[config.mk]
export PLATFORM = ihp-sg13g2
export DESIGN_NAME = duty_slew_ctrl
export DESIGN_NICKNAME = d
export VERILOG_FILES = /design/src/rtl/duty_pkg.sv /design/src/rtl/tick_gen.sv /design/src/rtl/duty_slew_ctrl.sv
export SDC_FILE = /design/constraint.sdc
export NUM_CORES = 1
export LEC_CHECK = 0
export ABC_AREA = 1
export ABC_CLOCK_PERIOD_IN_PS = 2000
export BUFFER_PORTS_ARGS = -buffer_cell sg13g2_buf_2
export CAP_MARGIN = 15
export CORE_MARGIN = 25
export CORE_UTILIZATION = 60
export CTS_CLUSTER_SIZE = 8
export DETAILED_ROUTE_END_ITERATION = 6
export GPL_ROUTABILITY_DRIVEN = 0
export PLACE_DENSITY = 0.82
export SKIP_LAST_GASP = 1
export SYNTH_ARGS = -nofsm -noshare
export SYNTH_HDL_FRONTEND = slang
export SYNTH_SLANG_ARGS = --single-unit
[constraint.sdc]
create_clock -name clk -period 2 [get_ports clk]
set_input_delay 0.4 -clock clk [delete_from_list [all_inputs] [get_ports clk]]
set_output_delay 0.4 -clock clk [all_outputs]
set_load 0.005 [all_outputs]
[src/rtl/duty_pkg.sv]
// Shared types and constants for the duty slew controller and its PWM consumer.
package duty_pkg;

  localparam int unsigned DUTY_WIDTH = 8;

  typedef enum logic {
    IDLE = 1'b0,
    RAMP = 1'b1
  } state_t;

endpackage

[src/rtl/tick_gen.sv]
// Free-running divider: one-cycle tick every TICK_DIV enabled clocks; freezes while run is low.
module tick_gen #(
  parameter int unsigned TICK_DIV = 256
) (
  input  logic clk,
  input  logic rst_n,
  input  logic run,
  input  logic clear,
  output logic tick
);

  localparam int unsigned CW = (TICK_DIV > 2) ? $clog2(TICK_DIV) : 1;
  localparam logic [CW-1:0] LAST = CW'(TICK_DIV - 1);

  logic [CW-1:0] count;

  assign tick = run && (count == LAST);

  always_ff @(posedge clk or negedge rst_n) begin
    if (!rst_n) begin
      count <= '0;
    end else if (clear) begin
      count <= '0;
    end else if (run) begin
      count <= tick ? '0 : count + CW'(1);
    end
  end

endmodule

[src/rtl/duty_slew_ctrl.sv]
// Owns the live PWM duty: slews it toward a software-written target one STEP per tick,
// or jumps on request, and reports busy/done status.
module duty_slew_ctrl
  import duty_pkg::*;
#(
  parameter int unsigned WIDTH    = DUTY_WIDTH,
  parameter int unsigned TICK_DIV = 256,
  parameter int unsigned STEP     = 1
) (
  input  logic             clk,
  input  logic             rst_n,
  input  logic             wr_en,
  input  logic [WIDTH-1:0] target_in,
  input  logic             jump,
  input  logic             hold,
  output logic [WIDTH-1:0] duty_out,
  output logic             pwm_en,
  output logic             busy,
  output logic             done,
  output logic [WIDTH-1:0] target_q
);

  localparam logic [WIDTH:0] STEP_X = (WIDTH + 1)'(STEP);

  state_t           state, state_next;
  logic [WIDTH-1:0] duty_next, target_next, stepped;
  logic [WIDTH:0]   duty_x, target_x, up_sum, dn_floor;
  logic             done_next, tick, clear, run;

  assign run  = (state == RAMP) && !hold;
  assign busy = (state == RAMP);

  tick_gen #(
    .TICK_DIV(TICK_DIV)
  ) u_tick (
    .clk  (clk),
    .rst_n(rst_n),
    .run  (run),
    .clear(clear),
    .tick (tick)
  );

  // Saturating step in WIDTH+1 bits so neither overshoot nor borrow can wrap.
  always_comb begin
    duty_x   = {1'b0, duty_out};
    target_x = {1'b0, target_q};
    up_sum   = duty_x + STEP_X;
    dn_floor = target_x + STEP_X;
    stepped  = duty_out;
    if (target_x > duty_x) begin
      stepped = (up_sum >= target_x) ? target_q : up_sum[WIDTH-1:0];
    end else if (duty_x <= dn_floor) begin
      stepped = target_q;
    end else begin
      stepped = duty_out - STEP_X[WIDTH-1:0];
    end
  end

  // A write takes priority over a coincident tick; the tick still wraps the counter.
  always_comb begin
    state_next  = state;
    duty_next   = duty_out;
    target_next = target_q;
    done_next   = 1'b0;
    clear       = 1'b0;
    if (wr_en) begin
      target_next = target_in;
      if (jump) begin
        duty_next  = target_in;
        state_next = IDLE;
        done_next  = 1'b1;
        clear      = 1'b1;
      end else begin
        clear = (state == IDLE);
        if (target_in == duty_out) begin
          state_next = IDLE;
          done_next  = 1'b1;
        end else begin
          state_next = RAMP;
        end
      end
    end else if (tick) begin
      duty_next = stepped;
      if (stepped == target_q) begin
        state_next = IDLE;
        done_next  = 1'b1;
      end
    end
  end

  always_ff @(posedge clk or negedge rst_n) begin
    if (!rst_n) begin
      state <= IDLE;
    end else begin
      state <= state_next;
    end
  end

  always_ff @(posedge clk or negedge rst_n) begin
    if (!rst_n) begin
      duty_out <= '0;
      target_q <= '0;
      pwm_en   <= 1'b0;
      done     <= 1'b0;
    end else begin
      duty_out <= duty_next;
      target_q <= target_next;
      pwm_en   <= (duty_next != '0);
      done     <= done_next;
    end
  end

endmodule

==> results.txt, run 1 <==
- Leakage: 130 nW
* Total via count in the routed design: 3166
- Synthesized area: 4540 um^2
- CTS built an H-tree with a depth of 2.
- Detailed-routing iteration count for the pre-antenna-repair pass: 5
- Sum of routed wire length over all layers: 11500 um
- Synth Warn #: 1
- Share of layout cells above drive strength 1: 23.9%
- Die width: 137 um
- Cell variety after synth: 25
* Worst clock skew: 0.00519 ns
- The flow ran to the end, and the final reports show no timing, DRC or antenna violations.
- The top cell type by area accounts for 29.1% of the synthesized area.
- Total gr overflow: 0
- HPWL after detailed placement: 9300 um
- Residual antenna-violating net count after detailed routing: 0
- Grouping stages by cell kind, the critical path spends the most delay in simple AND/OR/NAND/NOR gates.
* Largest cells by area after synthesis: sg13g2_dfrbpq_1, sg13g2_nand2_1, sg13g2_nor2_1
- Storage cell area: 1340 um^2
- After detailed routing, the average wire length per cell comes to 22.3 um.
- When the netlist entered floorplanning its net count stood at 424.
- The worst setup path is launched from a flop.
* Ant. Diodes: 0
* Post-route core utilization: 78.6%
- TritonCTS built the clock tree.
* Max-fanout violation count: 0
- Maximum number of pins on one net before global-route repair: 9
- Final Critical Period: 2.00 ns
- Dividing the synthesized area by the synthesized cell count gives 11.0 um^2.
- In this run the worst hold path is classified as reg -> reg.
- Worst hold margin: 0.291 ns
* Number of standard-cell rows in the floorplan: 22
* Largest area contributor in the netlist: sg13g2_dfrbpq_1
- Via-to-Cell Ratio: 6.11
* Worst ir drop on vdd: 4450 uV
- For this block, the initial DRC count from the detailed router was 327.
* WP buf/inv: 4
- Hold-fix buffers at CTS: 0
* Via count of the first global-routing pass: 2810
* CP Data Arrival Time: 2.08 ns
- The worst path uses 99.8% of the clock period.
- The number of pins with negative max-slew slack in the final report came to 0.
- RSZ-0062 raised after global routing: yes
- Slew at the pin closest to its max-slew limit: 0.274 ns
- Number of buffers inserted during clock tree synthesis: 5
- The area growth from synthesis to layout is 24.4%.
* Biggest fanout along the worst timing path: 5
- The library cell used most frequently in the layout, excluding fill and tap cells, is sg13g2_nand2_1.
- Clock-pin slew reported for the worst setup and hold paths after clock tree synthesis: 0.05 ns
* Die Outline Area: 18800 um^2
- The tree built by TritonCTS fans out to 27 sinks.
* Portion of the post-synthesis area used by sequential elements: 29.1%
* Commonest cells after routing, fill and taps aside: sg13g2_nand2_1, sg13g2_buf_1, sg13g2_inv_1, sg13g2_nor2_1, sg13g2_buf_2
- The synthesized design contains 27 register bits.
- Area of the multi-input gates: 3010 um^2
* Max Clk Rate: 501 MHz
- The die is 137 um tall.
- Cell with the largest stage delay on the worst path: sg13g2_dfrbpq_2
- Post-synthesis instance total: 411
- DRC errors left: 0
- The final hold violation count was 0.
- The core region is 7190 um^2.
* FILL cells: 331
* Well-Tap Cells: 0
* Category of the worst setup path capture point: flop
* Most prevalent standard cell on the critical path: sg13g2_nand2_2
- At the later pin of the worst-skew pair, clock insertion delay measures 0.20 ns.
- By startpoint and endpoint, the worst setup path is classified as reg -> reg.
* Worst Path Required: 2.08 ns
- In this design, the stage delay of the slowest critical-path cell is 0.22 ns.
* Relative slew margins: 89.1%
* Power per unit of standard cell area: 322 nW/um^2
- For this design the top-level I/O count stands at 32.
* Cell chosen for the clock root: sg13g2_buf_4
- The first global-routing pass estimated 17400 um of wire.
- In the final design database the tool counted 532 nets.
- For this run, the total global-route usage over all layers was measured as 7.80%.
- The clock passes through at most 2 buffers.
- The number of antenna violations at the first check in global routing is 0.
- Starting utilization of the core area: 63.2%
- Port buffering added 31 buffers.
- Max-capacitance violation count: 0
- Final setup violation count: 0
## cell families after synthesis
kind of cell	share of synthesized area [%]
AOI/OAI and AO/OA	12.9
and+or+nand+nor	43.4
buffers and inverters	8.75
DFF	29.1
xor gates and xnor gates	5.76
## final timing paths
path | startpoint | endpoint | slack [ns] | cells after the start
min | u_tick.count[1] | u_tick.count[1] | 0.29 | 2
max in group asynchronous | rst_n | busy | 1.10 | 3
max reg2reg | duty_out[1] | busy | 0.003 | 25
max | duty_out[1] | busy | 0.003 | 25
min reg2reg | u_tick.count[1] | u_tick.count[1] | 0.29 | 2
min in group asynchronous | rst_n | u_tick.count[1] | 0.42 | 1
## layout make-up
type / count / area share (%)
flip-flops and latches: 27 / 23.7
inverters: 52 / 5.21
clock inverters: 1 / 0.0964
multi-input cells: 324 / 53.3
clock buffers: 5 / 1.29
repair buffers: 109 / 16.5
## worst reg2reg max path: stages (launching register included)
cell and delay [ns]:
sg13g2_dfrbpq_2 0.22, sg13g2_nand2_2 0.09, sg13g2_buf_1 0.09, sg13g2_inv_1 0.03
sg13g2_nor2_1 0.05, sg13g2_nand2_2 0.05, sg13g2_nand2_2 0.05, sg13g2_nor2_2 0.08
sg13g2_nand2_2 0.09, sg13g2_nand2_2 0.05, sg13g2_nand2_2 0.05, sg13g2_nand2_2 0.03
sg13g2_nand2_1 0.06, sg13g2_nand2_2 0.05, sg13g2_buf_1 0.09, sg13g2_nand3_1 0.15
sg13g2_nor2_2 0.12, sg13g2_nor2_2 0.06, sg13g2_buf_1 0.07, sg13g2_nor2b_2 0.06
sg13g2_nor2_2 0.05, sg13g2_nor2_2 0.04, sg13g2_nor2b_2 0.11, sg13g2_nand2_2 0.07
sg13g2_nand3_1 0.05, sg13g2_nand2_1 0.04
## stage by stage
step	instance area, um^2	setup slack, ns	std cells	total power [mW]	setup TNS, ns
global route	5650	-0.110	518	1.92	-0.339
detailed placement	5180	-0.0805	496	1.48	-0.109
CTS	5300	0.00866	506	1.69	0
finish	5650	0.00307	518	1.82	0
floorplan	4540	0.204	411	1.26	0
global placement	5180	0.00115	496	1.46	0
## sequential cells by signal, summed over array words and instances (netlist names)
name and count:
duty_out 8, target_q 8, u_tick.count 8, busy 1, done 1, pwm_en 1
## where the power goes
group	total, mW	switching (mW)	internal (mW)
logic	0.781	0.459	0.323
clock network	0.209	0.115	0.0941
registers	0.827	0.0363	0.791
## timing repair
action / 4_1_cts / 5_1_grt
pin swaps: 3 / 24
setup endpoints to repair: 3 / 9
resized for setup: 3 / 62
endpoints found under the hold margin: 0 / 0
setup buffers: 4 / 12
## cell usage after synthesis (all sizes together)
| cell type | count |
|---|---|
| a22oi | 9 |
| inv | 52 |
| and3 | 1 |
| nand2 | 116 |
| o21ai | 17 |
| buf | 8 |
| xor2 | 4 |
| nand4 | 3 |
| nor2 | 57 |
| nor2b | 11 |
| xnor2 | 14 |
| a21oi | 37 |
| nor4 | 1 |
| nand3 | 34 |
| nor3 | 12 |
| dfrbpq | 27 |
| and2 | 2 |
| nand2b | 6 |
## metal layers
layer   global-route usage [%]  vias to the layer above  wire length, um
Metal1                       -                     1554                -
Metal5                       0                        -                2
Metal3                    10.8                      192             4500
Metal4                   0.165                        2             1140
Metal2                    21.5                     1418             5890
Note: power is estimated with default switching activity, not from simulation.
==> run 2, diff against run 1 <==
--- a/config.mk
+++ b/config.mk
@@ -5,7 +5,6 @@
 export SDC_FILE = /design/constraint.sdc
 export NUM_CORES = 1
 export LEC_CHECK = 0
-export ABC_AREA = 1
 export ABC_CLOCK_PERIOD_IN_PS = 2000
 export BUFFER_PORTS_ARGS = -buffer_cell sg13g2_buf_2
 export CAP_MARGIN = 15
@@ -14,7 +13,7 @@
 export CTS_CLUSTER_SIZE = 8
 export DETAILED_ROUTE_END_ITERATION = 6
 export GPL_ROUTABILITY_DRIVEN = 0
-export PLACE_DENSITY = 0.82
+export PLACE_DENSITY = 0.81
 export SKIP_LAST_GASP = 1
 export SYNTH_ARGS = -nofsm -noshare
 export SYNTH_HDL_FRONTEND = slang
==> constraint.sdc (replaced) <==
create_clock -name clk -period 2 [get_ports clk]
set_input_delay 0.3 -clock clk [delete_from_list [all_inputs] [get_ports clk]]
set_output_delay 0.3 -clock clk [all_outputs]
set_load 0.005 [all_outputs]
==> run 2 against run 1 <==
Against the previous run:
- the flow now finishes with violations (negative setup slack)
- via count increased by 17%
- cell count up 5.8%
- routed wire length rose by 25%
- design area increased by 17%
- sequential share of layout area is 3.4 points lower
- critical path type unchanged
- critical endpoint is now pwm_en
- largest power group is now combinational cells
==> results.txt, run 2 <==
- The count of non-filler cells in the finished layout was 548 (+5.8%).
- CTS Buffer Depth: 2 (unchanged)
* IO Count: 32 (unchanged)
- HPWL after detailed placement: 11300 um (+21%)
- The number of vias per cell after detailed routing is 6.76 (+11%).
- The highest attainable clock frequency is 488 MHz (-2.6%).
* Crit path launch type: flop
* Area fraction of the dominant cell type after synthesis: 24.2% (-4.9 points)
- Worst hold-check path type: in -> reg
* Max-slew violation count: 0 (unchanged)
- CTS sink count: 27 (unchanged)
- Relative slew margins: 90.8% (+1.7 points)
* Crit share post-route: 103% (+2.7 points)
- Hold Path Depth: 3 (+1)
- Share of layout cells above drive strength 1: 17.5% (-6.4 points)
* Via count of the first global-routing pass: 3465 (+23%)
- Sequential share of power: 42.4% (-3.1 points)
- The setup violation total in the final timing report came to 1 (+1).
* Internal cell power: 1.27 mW (+5.1%)
- Total gr overflow: 0 (unchanged)
* Worst clock skew: 0.00700 ns (+0.00180 ns)
- The count of routing violations after the opening detailed-route iteration is 342 (+4.6%).
* RSZ-0062 raised after global routing: yes
- Post-route core utilization: 76.9% (-1.7 points)
- The number of antenna violations at the first check in global routing came to 0 (unchanged).
- In the layout the commonest cells are sg13g2_buf_1, sg13g2_buf_2, sg13g2_o21ai_1, sg13g2_nor2_1.
* Final Hold Violating Endpoints: 0 (unchanged)
* Post-synthesis instance total: 423 (+2.9%)
- Register bit count reported by yosys: 27 (unchanged)
- Biggest fanout along the worst timing path: 5 (unchanged)
- Detailed-routing iteration count for the pre-antenna-repair pass: 5 (unchanged)
- The endpoint identified for the worst register-to-register timing path is pwm_en.
* Primary FF master, synth: sg13g2_dfrbpq_1
- Net count, final: 562 (+5.6%)
- The fraction of power spent switching nets was 32.6% (-1.0 points).
- FILL cells: 387 (+17%)
- The total buffers and inverters traversed by the critical path is 4 (unchanged).
* Critical path's top delay family: compound AO/OA/AOI/OAI gates
- Maximum number of pins on one net before global-route repair: 9 (unchanged)
* Worst ir drop on vdd: 8370 uV (+88%)
- The max-fanout violation count was 0 (unchanged).
- The total detailed-routing wirelength was 14400 um (+25%).
- The routed length per instance came to 26.3 um (+18%).
- Die width: 145 um (+6.1%)
- Cell variety after synth: 35 (+40%)
- Clock network latency to the later pin of the worst-skew pair: 0.20 ns (about the same)
- The critical path in this run is classified as reg -> reg.
* Critical path's largest stage delay: 0.23 ns (about the same)
- Largest cells by area after synthesis: sg13g2_dfrbpq_1, sg13g2_o21ai_1, sg13g2_xnor2_1
* Net load switching power: 0.613 mW (+0.47%)
- The startpoint identified for the worst hold timing path is target_in[6].
- Top Registers: duty_out: 8 flops, target_q: 8 flops, u_tick.count: 8 flops
- Max-capacitance violation count: 0 (unchanged)
- The mean cell area of the mapped netlist came to 12.9 um^2 (+17%).
- Power per unit of standard cell area: 285 nW/um^2 (-11%)
* Clock tree from TritonCTS: built
- Part of the power in the clock network: 11.4% (about the same)
* Cell chosen for the clock root: sg13g2_buf_4
* Worst Path Required: 2.08 ns (about the same)
- Flop-to-flop setup slack: -0.05 ns (-0.05 ns)
- The wire length of the first global-routing pass was 22000 um (+27%).
* Synthesized area: 5460 um^2 (+20%)
- The initial core utilization is 63.7% (+0.48 points).
- Critical register-to-register path startpoint: target_q[2]
* CP Data Arrival Time: 2.13 ns (+0.05 ns)
- Clock-pin slew reported for the worst setup and hold paths after clock tree synthesis: 0.05 ns (about the same)
- The number of antenna-violating nets in the routed design is 0 (unchanged).
- Min-Delay Endpoint: target_q[6]
* Cell count of the worst reg-to-reg path: 13 (-48%)
- For this design, the slowest cell found on the critical path is sg13g2_or4_1.
- Post-Place Cells: 515 (+3.8%)
- Number of buffers inserted during clock tree synthesis: 5 (unchanged)
- CORE AREA: 8580 um^2 (+19%)
- By instance count, the leading cell after synthesis is sg13g2_o21ai_1.
- Portion of the post-synthesis area used by sequential elements: 24.2% (-4.9 points)
- Leakage: 166 nW (+28%)
- The total inserted antenna cells was 0 (unchanged).
- Walking the worst path, the cells encountered are nand4_1 -> buf_2 -> buf_2 -> nor3_1 -> a22oi_1 -> a22oi_1 -> a22oi_1 -> buf_4 -> buf_2 -> a221oi_1 -> a221oi_1 -> or4_1 -> or4_1.
- The total number of placement rows is 24 (+9.1%).
- The final routed DRC violation total is 0 (unchanged).
- The combinational fraction of design power is 46.2% (+3.2 points).
- Final worst setup slack: -0.0501 ns (-0.0531 ns)
- Slew at the pin closest to its max-slew limit: 0.232 ns (-0.0422 ns)
- Well-Tap Cells: 0 (unchanged)
* Category of the worst setup path capture point: flop
* Total via count in the routed design: 3702 (+17%)
- Largest area contributor in the netlist: sg13g2_dfrbpq_1
- Violations in the final reports: negative setup slack
- Run status: finished, violations left
- Net count after synthesis: 436 (+2.8%)
* Die Ht: 145 um (+6.1%)
* Final Critical Period: 2.05 ns (+0.0531 ns)
* Port-buffer cells: 31 (unchanged)
- Die Outline Area: 21100 um^2 (+13%)
- Leading cell type in the layout, fill and taps excluded: sg13g2_buf_1
- The area growth from synthesis to layout is 20.8%.
- H-Tree Level Count: 2 (unchanged)
- Combined global-route utilization of all metal layers: 8.73% (+0.94 points)
* Synth Warn #: 1 (unchanged)
* Top cells by instance count after synthesis: sg13g2_o21ai_1, sg13g2_nor2_1, sg13g2_a21oi_1
## run 2: cell types whose count changed after synthesis, sizes merged, moves of 16 or more
cell    previous run  this run
buf                8        42
nand3             34        16
nand2b             6        22
nor2              57        35
o21ai             17        37
inv               52        13
nand2            116        30
## run 2: repair_timing
action                                  4_1_cts  5_1_grt
setup buffers                                13       14
endpoints found under the setup margin        5        7
gates resized for setup                      18       27
pin swaps                                    13       25
hold buffers                                  0        0
endpoints found under the hold margin         0        0
## run 2: area by class of cell
class | instances | area [um^2] | area share, %
multi-input combinational | 341 | 3620 | 54.8
timing repair buffer | 161 | 1500 | 22.7
sequential | 27 | 1330 | 20.2
clock buffer | 5 | 72.6 | 1.10
inverter | 13 | 72.6 | 1.10
clock inverter | 1 | 5.44 | 0.0825
## run 2: power by group through the flow
stage                     logic [mW]  clock network (mW)  registers (mW)
final                          0.870               0.214           0.799
after global placement         0.725                   0           0.802
after global routing           0.938               0.238           0.801
after floorplan                0.510                   0           0.796
after detailed placement       0.741                   0           0.803
after CTS                      0.780               0.212           0.795
## run 2: per-stage QoR
stage | total power, mW | hold slack [ns] | TNS [ns] | instance area [um^2] | setup slack (ns)
2_1_floorplan | 1.31 | 0.299 | 0 | 5460 | 0.0585
3_3_place_gp | 1.53 | 0.314 | 0 | 6080 | 0.00540
3_5_place_dp | 1.54 | 0.317 | -0.347 | 6090 | -0.154
4_1_cts | 1.79 | 0.281 | 0 | 6330 | 0.000389
5_1_grt | 1.98 | 0.282 | -0.345 | 6600 | -0.161
6_report | 1.88 | 0.281 | -0.0501 | 6600 | -0.0501
## run 2: cells by family after synthesis
family	synth area share, %
multiplexers	3.99
buffers and inverters	10.6
XOR/XNOR	8.77
AND/OR/NAND/NOR	33.1
flip-flops	24.2
AO/OA/AOI/OAI	19.3
## run 2: worst register-to-register path: stages (launching register included)
cell and delay, ns:
sg13g2_dfrbpq_2 0.20, sg13g2_nand4_1 0.13, sg13g2_buf_2 0.13, sg13g2_buf_2 0.10, sg13g2_nor3_1 0.09, sg13g2_a22oi_1 0.08
sg13g2_a22oi_1 0.15, sg13g2_a22oi_1 0.15, sg13g2_buf_4 0.13, sg13g2_buf_2 0.09, sg13g2_a221oi_1 0.17, sg13g2_a221oi_1 0.13
sg13g2_or4_1 0.23, sg13g2_or4_1 0.16
## run 2: worst max path at each step
stage | from | endpoint | slack (ns) | cells past startpoint
finish | target_q[2] | pwm_en | -0.05 | 13
global route | target_q[3] | pwm_en | -0.16 | 14
detailed placement | duty_out[1] | pwm_en | -0.15 | 13
CTS | duty_out[1] | pwm_en | 0.0004 | 14
floorplan | duty_out[2] | pwm_en | 0.06 | 13
global placement | target_q[0] | pwm_en | 0.005 | 12
## run 2: metal layers
| metal | share of wire (%) | vias up | track usage, % | wire length, um |
|---|---|---|---|---|
| Metal1 | - | 1759 | - | - |
| Metal2 | 47 | 1657 | 22.4 | 6830 |
| Metal3 | 42 | 278 | 13.3 | 6000 |
| Metal4 | 11 | 8 | 0.298 | 1590 |
| Metal5 | 0.11 | - | 0 | 16 |
==> run 3, diff against run 2 <==
--- a/config.mk
+++ b/config.mk
@@ -10,11 +10,13 @@
 export CAP_MARGIN = 15
 export CORE_MARGIN = 25
 export CORE_UTILIZATION = 60
+export CTS_BUF_LIST = sg13g2_buf_8
 export CTS_CLUSTER_SIZE = 8
 export DETAILED_ROUTE_END_ITERATION = 6
 export GPL_ROUTABILITY_DRIVEN = 0
 export PLACE_DENSITY = 0.81
 export SKIP_LAST_GASP = 1
+export SLEW_MARGIN = 25
 export SYNTH_ARGS = -nofsm -noshare
 export SYNTH_HDL_FRONTEND = slang
 export SYNTH_SLANG_ARGS = --single-unit
==> run 3 against run 2 <==
Against the previous run:
- the flow still finishes with violations (negative setup slack)
- setup slack better by 0.018 ns
- sequential cell count stayed put
- cell count shrank 1.3%
- non-clock buffer count fell by 7
- power increased by 6.5%
- design area increased by 0.33%
- via count is 1.4% higher
- routed wire length is 3.4% higher
- clock skew decreased by 0.0043 ns
- sequential share of layout area is 0.094 points lower
- utilization grew 0.25 points
- combinational power rose by 2%
- critical endpoint unchanged
- highest routed layer unchanged
==> results.txt, run 3 (same netlist as run 2, synthesis figures left out) <==
* Most prevalent standard cell on the critical path: sg13g2_or4_1
- Biggest fanout along the worst timing path: 8 (+3)
- Clock tree from TritonCTS: built
* Setup TNS after final layout: -0.0512 ns (-0.00113 ns)
- The clock-pin slew of the registers on the worst-case setup and hold paths came to 0.03 ns (-0.02 ns).
* Hold-fix buffers at CTS: 0 (unchanged)
- Via-to-Cell Ratio: 6.94 (+2.7%)
- The total number of nets in the final design is 555 (-1.2%).
- HPWL after detailed placement: 11300 um (unchanged)
* Slew at the pin closest to its max-slew limit: 0.247 ns (+0.0152 ns)
- Metal4 Track Usage GR: 0.447% (+0.15 points)
* Share of layout cells above drive strength 1: 17.6% (+0.042 points)
- Number of standard-cell rows in the floorplan: 24 (unchanged)
- The critical path is of the reg -> reg type.
* Power per unit of standard cell area: 303 nW/um^2 (+6.1%)
* Worst hold-check path type: reg -> reg
* Total via count in the routed design: 3752 (+1.4%)
* Final Hold Violating Endpoints: 0 (unchanged)
* Leading cell type in the layout, fill and taps excluded: sg13g2_buf_1
- Wirelength per Cell: 27.6 um (+4.7%)
- The flow ran to the end, but the final reports show violations.
* Max-capacitance violation count: 0 (unchanged)
- Clock network latency to the later pin of the worst-skew pair: 0.15 ns (-0.05 ns)
* Most heavily used metal layer in global routing: Metal2
* Max Clk Rate: 492 MHz (+0.87%)
- The total power draw was 2.00 mW (+6.5%).
- The delay of the slowest cell on the worst path is 0.22 ns (about the same).
* CTS Buffer Depth: 2 (unchanged)
* Category of the worst setup path capture point: flop
- The chip height is 145 um (unchanged).
- Well-Tap Cells: 0 (unchanged)
* Antenna violations before repair: 0 (unchanged)
* Violations in the final reports: negative setup slack
- Number of buffers inserted during clock tree synthesis: 5 (unchanged)
- The total iterations of the first detailed-routing run came to 5 (unchanged).
- Number of DRC violations after detailed-routing iteration 0: 411 (+20%)
- Worst ir drop on vdd: 3310 uV (-60%)
- Max-fanout violation count: 0 (unchanged)
- Combined global-route utilization of all metal layers: 9.05% (+0.32 points)
* CTS sink count: 27 (unchanged)
- The Metal2 routing resource usage after global routing is 23.2% (+0.85 points).
- Commonest cells after routing, fill and taps aside: sg13g2_buf_1, sg13g2_buf_2, sg13g2_o21ai_1, sg13g2_nor2_1, sg13g2_nand2_1
* IO Count: 32 (unchanged)
- Max-slew violation count: 0 (unchanged)
- Crit path launch type: flop
- Global-route wire length before repair: 22700 um (+2.8%)
- The global-route track usage on Metal3 is 13.7% (+0.34 points).
- Via count of the first global-routing pass: 3504 (+1.1%)
- The fraction of the cycle the final worst path needs came to 102% (-0.89 points).
* Starting utilization of the core area: 63.7% (unchanged)
* Final setup violation count: 2 (+1)
- RSZ-0062 raised after global routing: yes
- CP Data Arrival Time: 2.06 ns (-0.07 ns)
* Cell with the largest stage delay on the worst path: sg13g2_or4_1
- The time the worst path needs with I/O delays and setup came to 2.03 ns (-0.0178 ns).
* Worst Path Required: 2.03 ns (-0.05 ns)
- CORE AREA: 8580 um^2 (unchanged)
- The signal on the critical path passes through buf_8 -> buf_1 -> nor3_1 -> a21oi_1 -> a22oi_1 -> buf_1 -> a221oi_1 -> or4_1 -> nor4_2 -> a22oi_1 -> or4_1 -> or4_1.
- The worst slew margin relative to its limit is 90.1% (-0.61 points).
- The total inserted antenna cells was 0 (unchanged).
- Maximum number of pins on one net before global-route repair: 9 (unchanged)
* Cell chosen for the clock root: sg13g2_buf_8
* Die width: 145 um (unchanged)
- Worst hold margin: 0.322 ns (+0.0404 ns)
- The leftover overflow at the end of global routing is 0 (unchanged).
* Final worst setup slack: -0.0323 ns (+0.0178 ns)
- Sum of routed wire length over all layers: 14900 um (+3.4%)
- Top Registers: duty_out: 8 flops, target_q: 8 flops, u_tick.count: 8 flops
* Residual antenna-violating net count after detailed routing: 0 (unchanged)
* Worst setup slack before clock tree synthesis: -0.154 ns (unchanged)
* Leakage: 170 nW (+2.4%)
- Die Outline Area: 21100 um^2 (unchanged)
- The count of buffers inserted at the top-level ports was 31 (unchanged).
* DRC errors left: 0 (unchanged)
* Worst clock skew: 0.00272 ns (-0.00427 ns)
* Area grow syn2layout: 21.2%
- The number of H-tree levels was 2 (unchanged).
-- run 3: cell types whose count changed in the layout (fill, tap and decap cells not counted), sizes merged --
cell and delta:
buf -7
-- run 3: metal layers --
| metal | wire (um) | up-vias |
|---|---|---|
| Metal1 | - | 1743 |
| Metal2 | 6890 | 1695 |
| Metal3 | 6170 | 301 |
| Metal4 | 1770 | 13 |
| Metal5 | 88 | - |
-- run 3: worst paths after layout --
kind	startpoint	to	slack (ns)	cells after the start
max	target_q[2]	pwm_en	-0.03	12
min	u_tick.count[0]	u_tick.count[0]	0.32	2
max reg2reg	target_q[2]	pwm_en	-0.03	12
min reg2reg	u_tick.count[0]	u_tick.count[0]	0.32	2
max in group asynchronous	rst_n	pwm_en	1.09	3
min in group asynchronous	rst_n	u_tick.count[4]	0.40	1
-- run 3: final cells by class --
type / instances / area (um^2)
clock buffers: 5 / 118
clock inverters: 1 / 5.44
fillers: 368 / 1960
inverters: 13 / 72.6
multi-input cells: 341 / 3630
flip-flops and latches: 27 / 1330
repair buffers: 154 / 1460
-- run 3: worst max-delay path, delay by kind of cell, from the launching register on --
kind | cells | cell delay [ns]
buffers and inverters | 3 | 0.32
DFF | 1 | 0.19
and+or+nand+nor | 5 | 0.87
AOI/OAI and AO/OA | 4 | 0.52
-- run 3: power by group --
group	internal, mW	switching [mW]
sequential	0.772	0.0314
clock	0.186	0.132
combinational	0.410	0.474
-- run 3: repair_timing --
| item | in CTS | in global routing |
|---|---|---|
| pin swaps | 24 | 23 |
| endpoints found under the setup margin | 5 | 5 |
| setup buffers | 20 | 5 |
| resized for setup | 32 | 16 |
-- run 3: stage by stage --
step	instance area (um^2)	utilization, %	cells
finish	6620	77.2	541
global route	6620	77.2	541
CTS	6470	75.5	540
detailed placement	6090	71.0	515
global placement	6080	70.9	514
floorplan	5460	-	423
